===== config.mk =====
export PLATFORM = asap7
export DESIGN_NAME = imem_sync
export DESIGN_NICKNAME = d
export VERILOG_FILES = /design/src/rtl/imem_sync_pkg.sv /design/src/rtl/imem_ram_sp.sv /design/src/rtl/imem_sync.sv
export SDC_FILE = /design/constraint.sdc
export NUM_CORES = 2
export LEC_CHECK = 0
export BUFFER_PORTS_ARGS = -buffer_cell BUFx2_ASAP7_75t_R
export CORE_ASPECT_RATIO = 0.7
export CORE_UTILIZATION = 60
export CORNER = TC
export DETAILED_ROUTE_END_ITERATION = 10
export GPL_TIMING_DRIVEN = 1
export PLACE_DENSITY = 0.78
export SLEW_MARGIN = 40
export SYNTH_ARGS = -nofsm -noshare
export SYNTH_HDL_FRONTEND = slang
export SYNTH_MEMORY_MAX_BITS = 65536
export SYNTH_SLANG_ARGS = --single-unit

===== constraint.sdc =====
# times in ps, capacitances in fF
create_clock -name clk_i -period 501 [get_ports clk_i]
set_input_delay 50.1 -clock clk_i [delete_from_list [all_inputs] [get_ports clk_i]]
set_output_delay 50.1 -clock clk_i [all_outputs]
set_load 1 [all_outputs]

===== src/rtl/imem_sync_pkg.sv =====
// Shared definitions for the synchronous instruction memory.
//   INST_BUS_LENGTH  : instruction word width
//   INST_ADDR_LENGTH : fetch / boot-load word address width
//   IMEM_NOP         : word returned for out-of-range fetches
//   imem_state_e     : controller states (boot-load, fetch, drain before reload)
package imem_sync_pkg;

    localparam int unsigned INST_BUS_LENGTH  = 16;
    localparam int unsigned INST_ADDR_LENGTH = 8;

    localparam logic [INST_BUS_LENGTH-1:0] IMEM_NOP = 16'h0000;

    typedef enum logic [1:0] {
        IMEM_BOOT  = 2'd0,
        IMEM_RUN   = 2'd1,
        IMEM_DRAIN = 2'd2
    } imem_state_e;

    // True when a word address falls inside the implemented array.
    function automatic logic addr_in_range(input logic [31:0] addr, input int unsigned depth);
        return addr < depth;
    endfunction

endpackage


===== src/rtl/imem_ram_sp.sv =====
// Single-port synchronous RAM with registered read.
// Ports:
//   clk_i    : clock, rising edge
//   rst_i    : asynchronous active-high reset (read register only; array is never cleared)
//   en_i     : port enable (read when we_i=0, write when we_i=1)
//   we_i     : write enable
//   addr_i   : word address, must be < DEPTH when en_i=1
//   wdata_i  : write data
//   rdata_o  : read data, valid the cycle after a read, held until the next read
module imem_ram_sp
    import imem_sync_pkg::*;
#(
    parameter int unsigned DATA_W = INST_BUS_LENGTH,
    parameter int unsigned DEPTH  = 256,
    parameter int unsigned AW     = (DEPTH > 1) ? $clog2(DEPTH) : 1
) (
    input  logic              clk_i,
    input  logic              rst_i,
    input  logic              en_i,
    input  logic              we_i,
    input  logic [AW-1:0]     addr_i,
    input  logic [DATA_W-1:0] wdata_i,
    output logic [DATA_W-1:0] rdata_o
);

    logic [DATA_W-1:0] mem [DEPTH];
    logic [DATA_W-1:0] rdata_q;

    always_ff @(posedge clk_i) begin
        if (en_i && we_i) begin
            mem[addr_i] <= wdata_i;
        end
    end

    always_ff @(posedge clk_i or posedge rst_i) begin
        if (rst_i) begin
            rdata_q <= '0;
        end else if (en_i && !we_i) begin
            rdata_q <= mem[addr_i];
        end
    end

    assign rdata_o = rdata_q;

endmodule


===== src/rtl/imem_sync.sv =====
// Synchronous instruction memory with boot-load port and valid/ready fetch interface.
// Ports:
//   clk_i, rst_i        : clock (rising edge), asynchronous active-high reset
//   ld_valid_i/addr/data: boot-load write strobe, word address, word (BOOT only)
//   ld_done_i           : leave BOOT and start serving fetches
//   reload_i            : return to BOOT once in-flight responses are gone
//   ld_count_o          : words accepted since entering BOOT (saturating)
//   running_o           : high while serving fetches
//   req_valid_i/ready_o : fetch request handshake, PC_i is the word address
//   flush_i             : drop every in-flight and held response
//   resp_valid_o/ready_i: response handshake, inst_o/err_o held while stalled
//   err_o               : response came from an address >= DEPTH (inst_o = NOP_WORD)
module imem_sync
    import imem_sync_pkg::*;
#(
    parameter int unsigned      DATA_W   = INST_BUS_LENGTH,
    parameter int unsigned      ADDR_W   = INST_ADDR_LENGTH,
    parameter int unsigned      DEPTH    = 256,
    parameter int unsigned      RD_LAT   = 1,
    parameter logic [DATA_W-1:0] NOP_WORD = DATA_W'(IMEM_NOP)
) (
    input  logic              clk_i,
    input  logic              rst_i,
    input  logic              ld_valid_i,
    input  logic [ADDR_W-1:0] ld_addr_i,
    input  logic [DATA_W-1:0] ld_data_i,
    input  logic              ld_done_i,
    input  logic              reload_i,
    output logic [ADDR_W:0]   ld_count_o,
    output logic              running_o,
    input  logic              req_valid_i,
    output logic              req_ready_o,
    input  logic [ADDR_W-1:0] PC_i,
    input  logic              flush_i,
    output logic              resp_valid_o,
    input  logic              resp_ready_i,
    output logic [DATA_W-1:0] inst_o,
    output logic              err_o
);

    localparam int unsigned RAM_AW  = (DEPTH > 1) ? $clog2(DEPTH) : 1;
    // Total transactions allowed in flight, including the one presented at the output.
    localparam int unsigned MAX_OCC = RD_LAT + 1;
    localparam int unsigned OCC_W   = $clog2(MAX_OCC + 1);
    // The hold FIFO must absorb everything in flight if the consumer stalls.
    localparam int unsigned FIFO_D  = MAX_OCC;
    localparam int unsigned PTR_W   = $clog2(FIFO_D);
    localparam int unsigned CNT_W   = $clog2(FIFO_D + 1);

    imem_state_e state_q, state_d;
    logic [ADDR_W:0] ld_count_q, ld_count_d;
    logic [OCC_W-1:0] occ_q, occ_d, occ_after;

    logic accept, consume, go_boot, kill;
    logic pc_ok, ld_ok, ld_we, rd_en;
    logic [RAM_AW-1:0] ram_addr;
    logic [DATA_W-1:0] ram_rdata;

    logic s1_v_q, s1_err_q;
    logic [DATA_W-1:0] s1_data;

    logic last_v, last_err;
    logic [DATA_W-1:0] last_data;

    logic [DATA_W-1:0] fifo_data_q [FIFO_D];
    logic              fifo_err_q  [FIFO_D];
    logic [PTR_W-1:0]  wr_ptr_q, rd_ptr_q;
    logic [CNT_W-1:0]  cnt_q;
    logic push, pop;

    function automatic logic [PTR_W-1:0] ptr_inc(input logic [PTR_W-1:0] p);
        return (p == PTR_W'(FIFO_D - 1)) ? '0 : p + PTR_W'(1);
    endfunction

    // ------------------------------------------------------------------
    // Handshakes and memory port
    // ------------------------------------------------------------------
    // When occupancy is at its limit the oldest entry is necessarily at the output,
    // so resp_ready_i alone tells whether a slot frees up this cycle.
    assign req_ready_o = (state_q == IMEM_RUN) &&
                         ((occ_q != OCC_W'(MAX_OCC)) || resp_ready_i);
    assign accept      = req_valid_i && req_ready_o;
    assign consume     = resp_valid_o && resp_ready_i;

    assign pc_ok = addr_in_range(32'(PC_i), DEPTH);
    assign ld_ok = addr_in_range(32'(ld_addr_i), DEPTH);

    // Loads and fetches never overlap: loads only in BOOT, fetches only in RUN.
    assign ld_we    = (state_q == IMEM_BOOT) && ld_valid_i && ld_ok;
    assign rd_en    = accept && pc_ok;
    assign ram_addr = ld_we ? ld_addr_i[RAM_AW-1:0] : PC_i[RAM_AW-1:0];

    imem_ram_sp #(
        .DATA_W (DATA_W),
        .DEPTH  (DEPTH),
        .AW     (RAM_AW)
    ) u_ram (
        .clk_i   (clk_i),
        .rst_i   (rst_i),
        .en_i    (ld_we || rd_en),
        .we_i    (ld_we),
        .addr_i  (ram_addr),
        .wdata_i (ld_data_i),
        .rdata_o (ram_rdata)
    );

    // ------------------------------------------------------------------
    // Controller
    // ------------------------------------------------------------------
    assign occ_after = flush_i ? '0 : occ_q - OCC_W'(consume);

    always_comb begin
        state_d    = state_q;
        ld_count_d = ld_count_q;
        go_boot    = 1'b0;
        unique case (state_q)
            IMEM_BOOT: begin
                // Dropped out-of-range writes still count; saturate at 2**ADDR_W.
                if (ld_valid_i && !ld_count_q[ADDR_W]) begin
                    ld_count_d = ld_count_q + (ADDR_W + 1)'(1);
                end
                if (ld_done_i) begin
                    state_d = IMEM_RUN;
                end
            end
            IMEM_RUN: begin
                if (reload_i) begin
                    if ((occ_q == '0) || flush_i) begin
                        go_boot = 1'b1;
                        state_d = IMEM_BOOT;
                    end else begin
                        state_d = IMEM_DRAIN;
                    end
                end
            end
            IMEM_DRAIN: begin
                if (occ_after == '0) begin
                    go_boot = 1'b1;
                    state_d = IMEM_BOOT;
                end
            end
            default: state_d = IMEM_BOOT;
        endcase
        if (go_boot) begin
            ld_count_d = '0;
        end
        occ_d = go_boot ? '0 : occ_after + OCC_W'(accept);
    end

    // Entering BOOT discards the pipeline just like a flush.
    assign kill = flush_i || go_boot;

    always_ff @(posedge clk_i or posedge rst_i) begin
        if (rst_i) begin
            state_q    <= IMEM_BOOT;
            ld_count_q <= '0;
            occ_q      <= '0;
        end else begin
            state_q    <= state_d;
            ld_count_q <= ld_count_d;
            occ_q      <= occ_d;
        end
    end

    // ------------------------------------------------------------------
    // Read pipeline: stage 1 is the RAM read register, optional stage 2
    // ------------------------------------------------------------------
    // A request accepted together with flush_i survives; only older entries die.
    always_ff @(posedge clk_i or posedge rst_i) begin
        if (rst_i) begin
            s1_v_q   <= 1'b0;
            s1_err_q <= 1'b0;
        end else begin
            s1_v_q <= accept && !go_boot;
            if (accept) begin
                s1_err_q <= !pc_ok;
            end
        end
    end

    assign s1_data = s1_err_q ? NOP_WORD : ram_rdata;

    if (RD_LAT == 2) begin : g_lat2
        logic              s2_v_q, s2_err_q;
        logic [DATA_W-1:0] s2_data_q;

        always_ff @(posedge clk_i or posedge rst_i) begin
            if (rst_i) begin
                s2_v_q    <= 1'b0;
                s2_err_q  <= 1'b0;
                s2_data_q <= '0;
            end else begin
                s2_v_q <= s1_v_q && !kill;
                if (s1_v_q) begin
                    s2_err_q  <= s1_err_q;
                    s2_data_q <= s1_data;
                end
            end
        end

        assign last_v    = s2_v_q;
        assign last_err  = s2_err_q;
        assign last_data = s2_data_q;
    end else begin : g_lat1
        assign last_v    = s1_v_q;
        assign last_err  = s1_err_q;
        assign last_data = s1_data;
    end

    // ------------------------------------------------------------------
    // Output hold FIFO. The last pipeline stage is presented directly when
    // the FIFO is empty; if it is not taken that cycle it moves into the
    // FIFO, so the presented word never changes while stalled.
    // ------------------------------------------------------------------
    assign push = last_v && !kill && !((cnt_q == '0) && resp_ready_i);
    assign pop  = (cnt_q != '0) && resp_ready_i && !kill;

    always_ff @(posedge clk_i or posedge rst_i) begin
        if (rst_i) begin
            wr_ptr_q <= '0;
            rd_ptr_q <= '0;
            cnt_q    <= '0;
        end else if (kill) begin
            wr_ptr_q <= '0;
            rd_ptr_q <= '0;
            cnt_q    <= '0;
        end else begin
            if (push) begin
                wr_ptr_q <= ptr_inc(wr_ptr_q);
            end
            if (pop) begin
                rd_ptr_q <= ptr_inc(rd_ptr_q);
            end
            cnt_q <= cnt_q + CNT_W'(push) - CNT_W'(pop);
        end
    end

    always_ff @(posedge clk_i) begin
        if (push) begin
            fifo_data_q[wr_ptr_q] <= last_data;
            fifo_err_q[wr_ptr_q]  <= last_err;
        end
    end

    assign resp_valid_o = (cnt_q != '0) || last_v;
    assign inst_o       = (cnt_q != '0) ? fifo_data_q[rd_ptr_q] : last_data;
    assign err_o        = (cnt_q != '0) ? fifo_err_q[rd_ptr_q]  : last_err;

    assign ld_count_o = ld_count_q;
    assign running_o  = (state_q == IMEM_RUN);

endmodule


### Word level (Yosys, flattened, before mapping)

Memory sizes are Yosys's and may differ from the RTL's. A register that Yosys moved wholly into a read port is not among the register bits.
Index checks and enable logic that the tools add are counted.

* flip-flop bits (word level): 18
* RAM bits: 4128
* output and inout bits: 29
* word-level logic and storage cells: 84
* memories kept: 2

Memory list
* u_ram.mem: words 256, bits a word 16, rd ports 1, clocked after Yosys merged registers in 1, write ports 1, RTL line imem_ram_sp.sv:26 `logic [DATA_W-1:0] mem [DEPTH];`
* fifo_data_q: words 2, bits a word 16, rd ports 1, clocked after Yosys merged registers in 0, write ports 1, RTL line imem_sync.sv:65 `logic [DATA_W-1:0] fifo_data_q [FIFO_D];`

* add/sub/neg operators: 7
* eq/ne operators: 6
* multiplexer cells: 28
* reduce and logical (&&, ||, !) cells: 34

Operators with widths (count)
* 9-bit 2-to-1 mux: 3
* 16-bit 2-to-1 mux: 1
* 1-bit 2-to-1 mux: 14
* 2-bit 2-to-1 mux: 7
* 1-bit logical AND: 13
* 2-bit nonzero test: 5
* 9-bit by 1-bit adder with 9-bit output (second input constant): 1
* 2-bit logical NOT: 4
* 8-bit 2-to-1 mux: 1
* 2-bit inequality test (second input constant): 4
* 2-bit case mux with 3 select lines: 1
* 1-bit logical NOT: 5
* 1-bit logical OR: 5
* 2-bit by 1-bit adder with 2-bit output: 2
* 2-bit by 1-bit subtractor with 2-bit output: 2
* 3-bit AND reduction: 1
* 1-bit adder (second input constant): 2
* 2-bit by 1-bit == test with 1-bit output (second input constant): 1
* 2-bit == test (second input constant): 1
* 1-bit case mux with 2 select lines: 1
* 2-bit AND reduction: 1

### Longest topological paths before layout

* word-level depth: 15
* mapped depth: 15

### Modules after synthesis

From an unflattened synthesis, not the netlist that was laid out.

* cell total of the unflattened synthesis: 22476
* area, all modules: 2785.144 um^2

By module, submodules not included
* imem_ram_sp: instances 1, cells an instance 22150, area an instance 2743.154 um^2, seq. area each 1200.459 um^2
* imem_sync: instances 1, cells an instance 326, area an instance 41.990 um^2, seq. area each 16.155 um^2

### Worst setup path after synthesis

No wires, ideal clock.

* kind: flip-flop to flip-flop
* start: register state_q[0]
* end: memory u_ram.mem[152][3] (netlist name)
* setup time: 18.0 ps
* arrival: 427.1 ps
* required time: 483.0 ps
* path slack: 55.9 ps
* cell stages (with the launch flop): 13
* path buffers: 6
* path through: DFFASRHQNx1 BUFx3 NAND3x1 BUFx3 OR3x1 BUFx3 NAND2x1 BUFx3 AND2x2 BUFx2 NAND2x1 BUFx2 OA21x2

* cells in the longest elaborated chain, start to end: 7
* elaborated cells between the ends (all ways): 10
* those cells by class: eq/ne (1); mux (3); reduce/logical (6)

RTL lines
* start, declared: RTL line imem_sync.sv:50 `imem_state_e state_q, state_d;`
* start signal, assigned: RTL line imem_sync.sv:159 `state_q <= state_d;`
* 2-bit by 1-bit == test with 1-bit output: RTL line imem_sync.sv:80 `assign req_ready_o = (state_q == IMEM_RUN) &&`
* 1-bit logical AND: RTL line imem_sync.sv:80
* 1-bit logical AND: RTL line imem_sync.sv:82 `assign accept = req_valid_i && req_ready_o;`
* 1-bit logical OR: RTL line imem_sync.sv:100 `.en_i (ld_we || rd_en),`
* 1-bit logical AND: RTL line imem_ram_sp.sv:30 `if (en_i && we_i) begin`
* 1-bit 2-to-1 mux: RTL line imem_ram_sp.sv:30
* 1-bit 2-to-1 mux (implied by the code): RTL line imem_ram_sp.sv:31 `mem[addr_i] <= wdata_i;`
* end, declared: RTL line imem_ram_sp.sv:26

Parallel ways exist; a longest one is shown, timed or not.

### Worst setup path after layout

* start: register state_q[0]
* end: register u_ram.rdata_q[10], in the netlist u_ram.rdata_o[10] (read register of u_ram.mem)

* cells in the longest elaborated chain, start to end: 5
* elaborated cells between the ends (all ways): 9
* those cells by class: eq/ne (1); mux (1); reduce/logical (7)

RTL lines
* 2-bit by 1-bit == test with 1-bit output: RTL line imem_sync.sv:80
* 1-bit logical AND: RTL line imem_sync.sv:80
* 1-bit logical AND: RTL line imem_sync.sv:82
* 1-bit logical OR: RTL line imem_sync.sv:100
* 1-bit logical AND: RTL line imem_ram_sp.sv:38 `end else if (en_i && !we_i) begin`
* end, declared: RTL line imem_ram_sp.sv:27 `logic [DATA_W-1:0] rdata_q;`

Parallel ways exist; a longest one is shown, timed or not.
A chain may end at the register's enable or synchronous reset.

==> impl_metrics.csv <==
group,metric,value,unit
route,wl_m3,33500,microns
worst_setup_path,cp_data_arrival_time,671,ps
grt,grt_pass1_vias,167073,
worst_setup_path,path_cells,"NAND3x1, AO21x2, BUFx16f, BUFx12f, BUFx6f, BUFx12f, BUFx12f, NAND2x1, AO32x1, OR3x1, OA21x2, OR4x1, AO22x2, OA31x2",
route,vias,200827,
timing,min_period,544,ps
worst_setup_path,cp_max_fo,15,
finish,fin_cells,22155,
pwr,p_leak,2880,nW
timing,fin_ws,-42.6,ps
outcome,status,"finished, violations left",
pwr,pwr-share-clk,0.280,
yosys,syn_avg_cell_area,0.129,sq um
yosys,async_reset_ff_frac,0.00817,
worst_setup_path,r2r_start,"state_q[0]$_DFFE_PP0P_",
placement,dp_hpwl,51000,microns
route,drt_iter0_markers,5681,
yosys,synth_top_cell_by_area,"DFFHQNx1",
pwr,p_switching,8.89,mW
worst_setup_path,critPathKind,"flop to flop",
grt,globalRoute.totalOverflow,0,
yosys,synth_top_area_frac,0.434,
pwr,combinationalPowerShare,0.275,
finish,syn_to_final_growth,6.74,%
route,post_drt_wl_per_cell,3.51,microns
route,routed_wl,77700,microns
die,die_w,83.2,microns
worst_setup_path,critical_path.most_common_cell,"BUFx12f",
run,maxCapViolations,0,
yosys,yosysWarnings,1,
route,wl_m4,16700,microns
route,ant_nets,0,
route,wl_m2,25100,microns
yosys,synth.most_common_cell,"AO21x1",
die,dieArea,0.00490,sq mm
clock_network,cts_root_buf,"BUFx16f",
pwr,power_per_cell_area,10200,mW/mm^2
die,ios,69,
yosys,ys_seq_area_frac,0.439,
clock_network,cts_tree,"done",
die,die_h,58.9,microns
route,viasPerCell,9.06,
die,start_util,0.602,
clock_network,clock_sinks,4162,
timing,skew,16.8,ps
worst_setup_path,startpoint,"state_q[0]$_DFFE_PP0P_",
min_path,hp-start,"ld_data_i[10]",
timing,tightest_slew,223,ps
grt,grt_start_max_net_pins,75,
worst_setup_path,critPathLaunchType,"flop",
pwr,irDropWorstVdd,0.00863,V
worst_setup_path,required,628,ps
placement,place.gp.congestion,0.647,
yosys,syn_area,0.00277,sq mm
placement,portBuffers,67,
worst_setup_path,slowest_delay,74,ps
timing,slew_viol_final,0,
grt,grt_pass1_wl,108000,microns
yosys,synthTopCellsByCount,"AO21x1 (4696), DFFHQNx1 (4128), NOR2x1 (3830)",
clock_network,cts_inserted_buffers,201,
pwr,netSwitchingFraction,0.295,
clock_network,clkTransAtPathRegs,17,ps
outcome,violations,"negative setup slack",
finish,drive_gt1_frac,0.172,
timing,rsz0062_at_grt,"true",
route,drc_errors,0,
pwr,seqPwrFrac,0.445,
timing,slew_headroom,0.303,
die,rows,210,
grt,track_usage,0.179,
timing,setup_tns,-546,ps
yosys,ys_ff_latch,4162,
yosys,synth_top_flop_cell,"DFFHQNx1",
yosys,syn_inst,21558,
finish,nets,21289,
placement,placed_cells,21548,
die,core,0.00460,sq mm
finish,antenna_cells,0,
timing,setup_viol_count_final,64,
route,firstDrtPassIters,6,
worst_setup_path,cp_slowest_cell,"DFFASRHQNx1",
yosys,synth.distinct_cells,40,
clock_network,cts_buffer_depth,4,
min_path,hold_path.class,"input pin to flop",
worst_setup_path,cp-end-kind,"flop",
clock_network,clk_latency,143,ps
clock_network,cts.htree.levels,4,
timing,finalCritPeriodShare,1.08,
yosys,yosys-top-cells-area,"DFFHQNx1 (43%), AO21x1 (15%), NOR2x1 (12%)",
timing,clock.fmax,1840,MHz
timing,hold_violations,0,
pwr,p_int,21.2,mW
-- metal layers --
metal | global-route usage | vias up | share of wire
M1 | - | 72196 | -
M2 | 0.428 | 109072 | 0.32
M3 | 0.326 | 18060 | 0.43
M4 | 0.102 | 1406 | 0.22
M5 | 0.0303 | 82 | 0.028
M6 | 0.0000870 | 11 | 0.0012
M7 | 0.00111 | - | 0.00073
-- path summary, 6_finish.rpt --
| path | endpoint | slack, ps | depth (start not counted) |
|---|---|---|---|
| max | u_ram.rdata_o[10]$_DFFE_PP0P_ | -43 | 14 |
| min | u_ram.mem[123][10]$_DFFE_PP_ | 14 | 5 |
| max reg2reg | u_ram.rdata_o[10]$_DFFE_PP0P_ | -43 | 14 |
| min reg2reg | fifo_data_q[0][0]$_DFFE_PP_ | 51 | 1 |
| max in group asynchronous | state_q[1]$_DFFE_PP0P_ | 411 | 7 |
| min in group asynchronous | ld_count_o[4]$_DFFE_PP0P_ | 40 | 7 |
-- per-stage QoR --
| stage | setup slack (ps) | hold WS (ps) | utilization | area (sq um) | total power, mW |
|---|---|---|---|---|---|
| after global routing | -47.4 | 3.55 | 0.643 | 2960 | 30.6 |
| after CTS | -20.1 | 0.150 | 0.637 | 2930 | 29.7 |
| after global placement | -45.1 | 51.0 | 0.607 | 2790 | 21.4 |
| after detailed placement | -41.9 | 51.7 | 0.607 | 2800 | 21.5 |
| after floorplan | 55.9 | 50.1 | - | 2770 | 19.7 |
| final | -42.6 | 13.5 | 0.643 | 2960 | 30.1 |
-- kinds of logic after synthesis --
kind of cell,after synthesis,share of synthesized area
DFF,4162,0.439
other,2,0.0000316
xor gates and xnor gates,7,0.000405
buffers and inverters,3117,0.0748
AOI/OAI and AO/OA,7426,0.268
and+or+nand+nor,6844,0.218
-- worst max-delay path: cells and delay by family (launching register included) --
family	cells	cell delay (ps)
AOI/OAI and AO/OA	5	174
and+or+nand+nor	4	128
buffers and inverters	5	122
DFF	1	74
-- power by group through the flow --
stage	combinational [mW]	clock (mW)	sequential (mW)
after floorplan	6.07	0	13.6
final	8.28	8.43	13.4
after global placement	7.65	0	13.8
after CTS	7.93	8.36	13.4
after global routing	8.48	8.63	13.5
after detailed placement	7.70	0	13.8
-- area by class of cell --
class,instances,area (sq um)
fill,22223,1640
tap,738,21.5
clock inverter,42,5.26
clock buffer,329,110
multi-input combinational,14277,1350
inverter,937,41.0
timing repair buffer,1635,210
sequential,4162,1220
tie,35,1.53
-- registers in the layout, indices dropped and copies added, names as in the netlist --
register / flops
cnt_q: 2
fifo_data_q: 32
last_v: 1
ld_count_o: 9
occ_q: 2
rd_ptr_q: 1
state_q: 2
u_ram.mem: 4096
u_ram.rdata_o: 16
wr_ptr_q: 1
-- layout by cell type, fill, tap and decap left out, drive strengths merged, types with 2 or more instances in the layout --
cell	synthesis	routed
OA211	728	728
AO32	391	391
DFFHQN	4128	4128
AOI21	271	271
DFFASRHQN	34	34
XNOR2	5	5
OR5	2	2
OA31	24	24
AND4	120	120
TIEHI	1	34
OA21	549	549
CKINVDC	0	6
NAND2	1691	1691
OAI21	19	19
AND3	493	493
AO33	8	8
NOR2	3831	3831
AOI22	463	463
OAI22	40	40
NAND3	2	2
XOR2	2	2
INV	937	973
OR3	332	332
BUF	2180	1964
AO221	58	58
AO22	179	179
OR4	135	135
AND2	232	232
AO21	4696	4696
OR2	5	5
-- what timing repair did --
| item | in CTS | in global routing |
|---|---|---|
| hold buffers | 93 | 0 |
| cloned | 8 | 31 |
| hold endpoints to repair | 1262 | 0 |
| endpoints found under the setup margin | 351 | 1684 |
| pin swaps | 44 | 82 |
| setup buffers | 38 | 59 |
(Power assumes the default switching activity.)
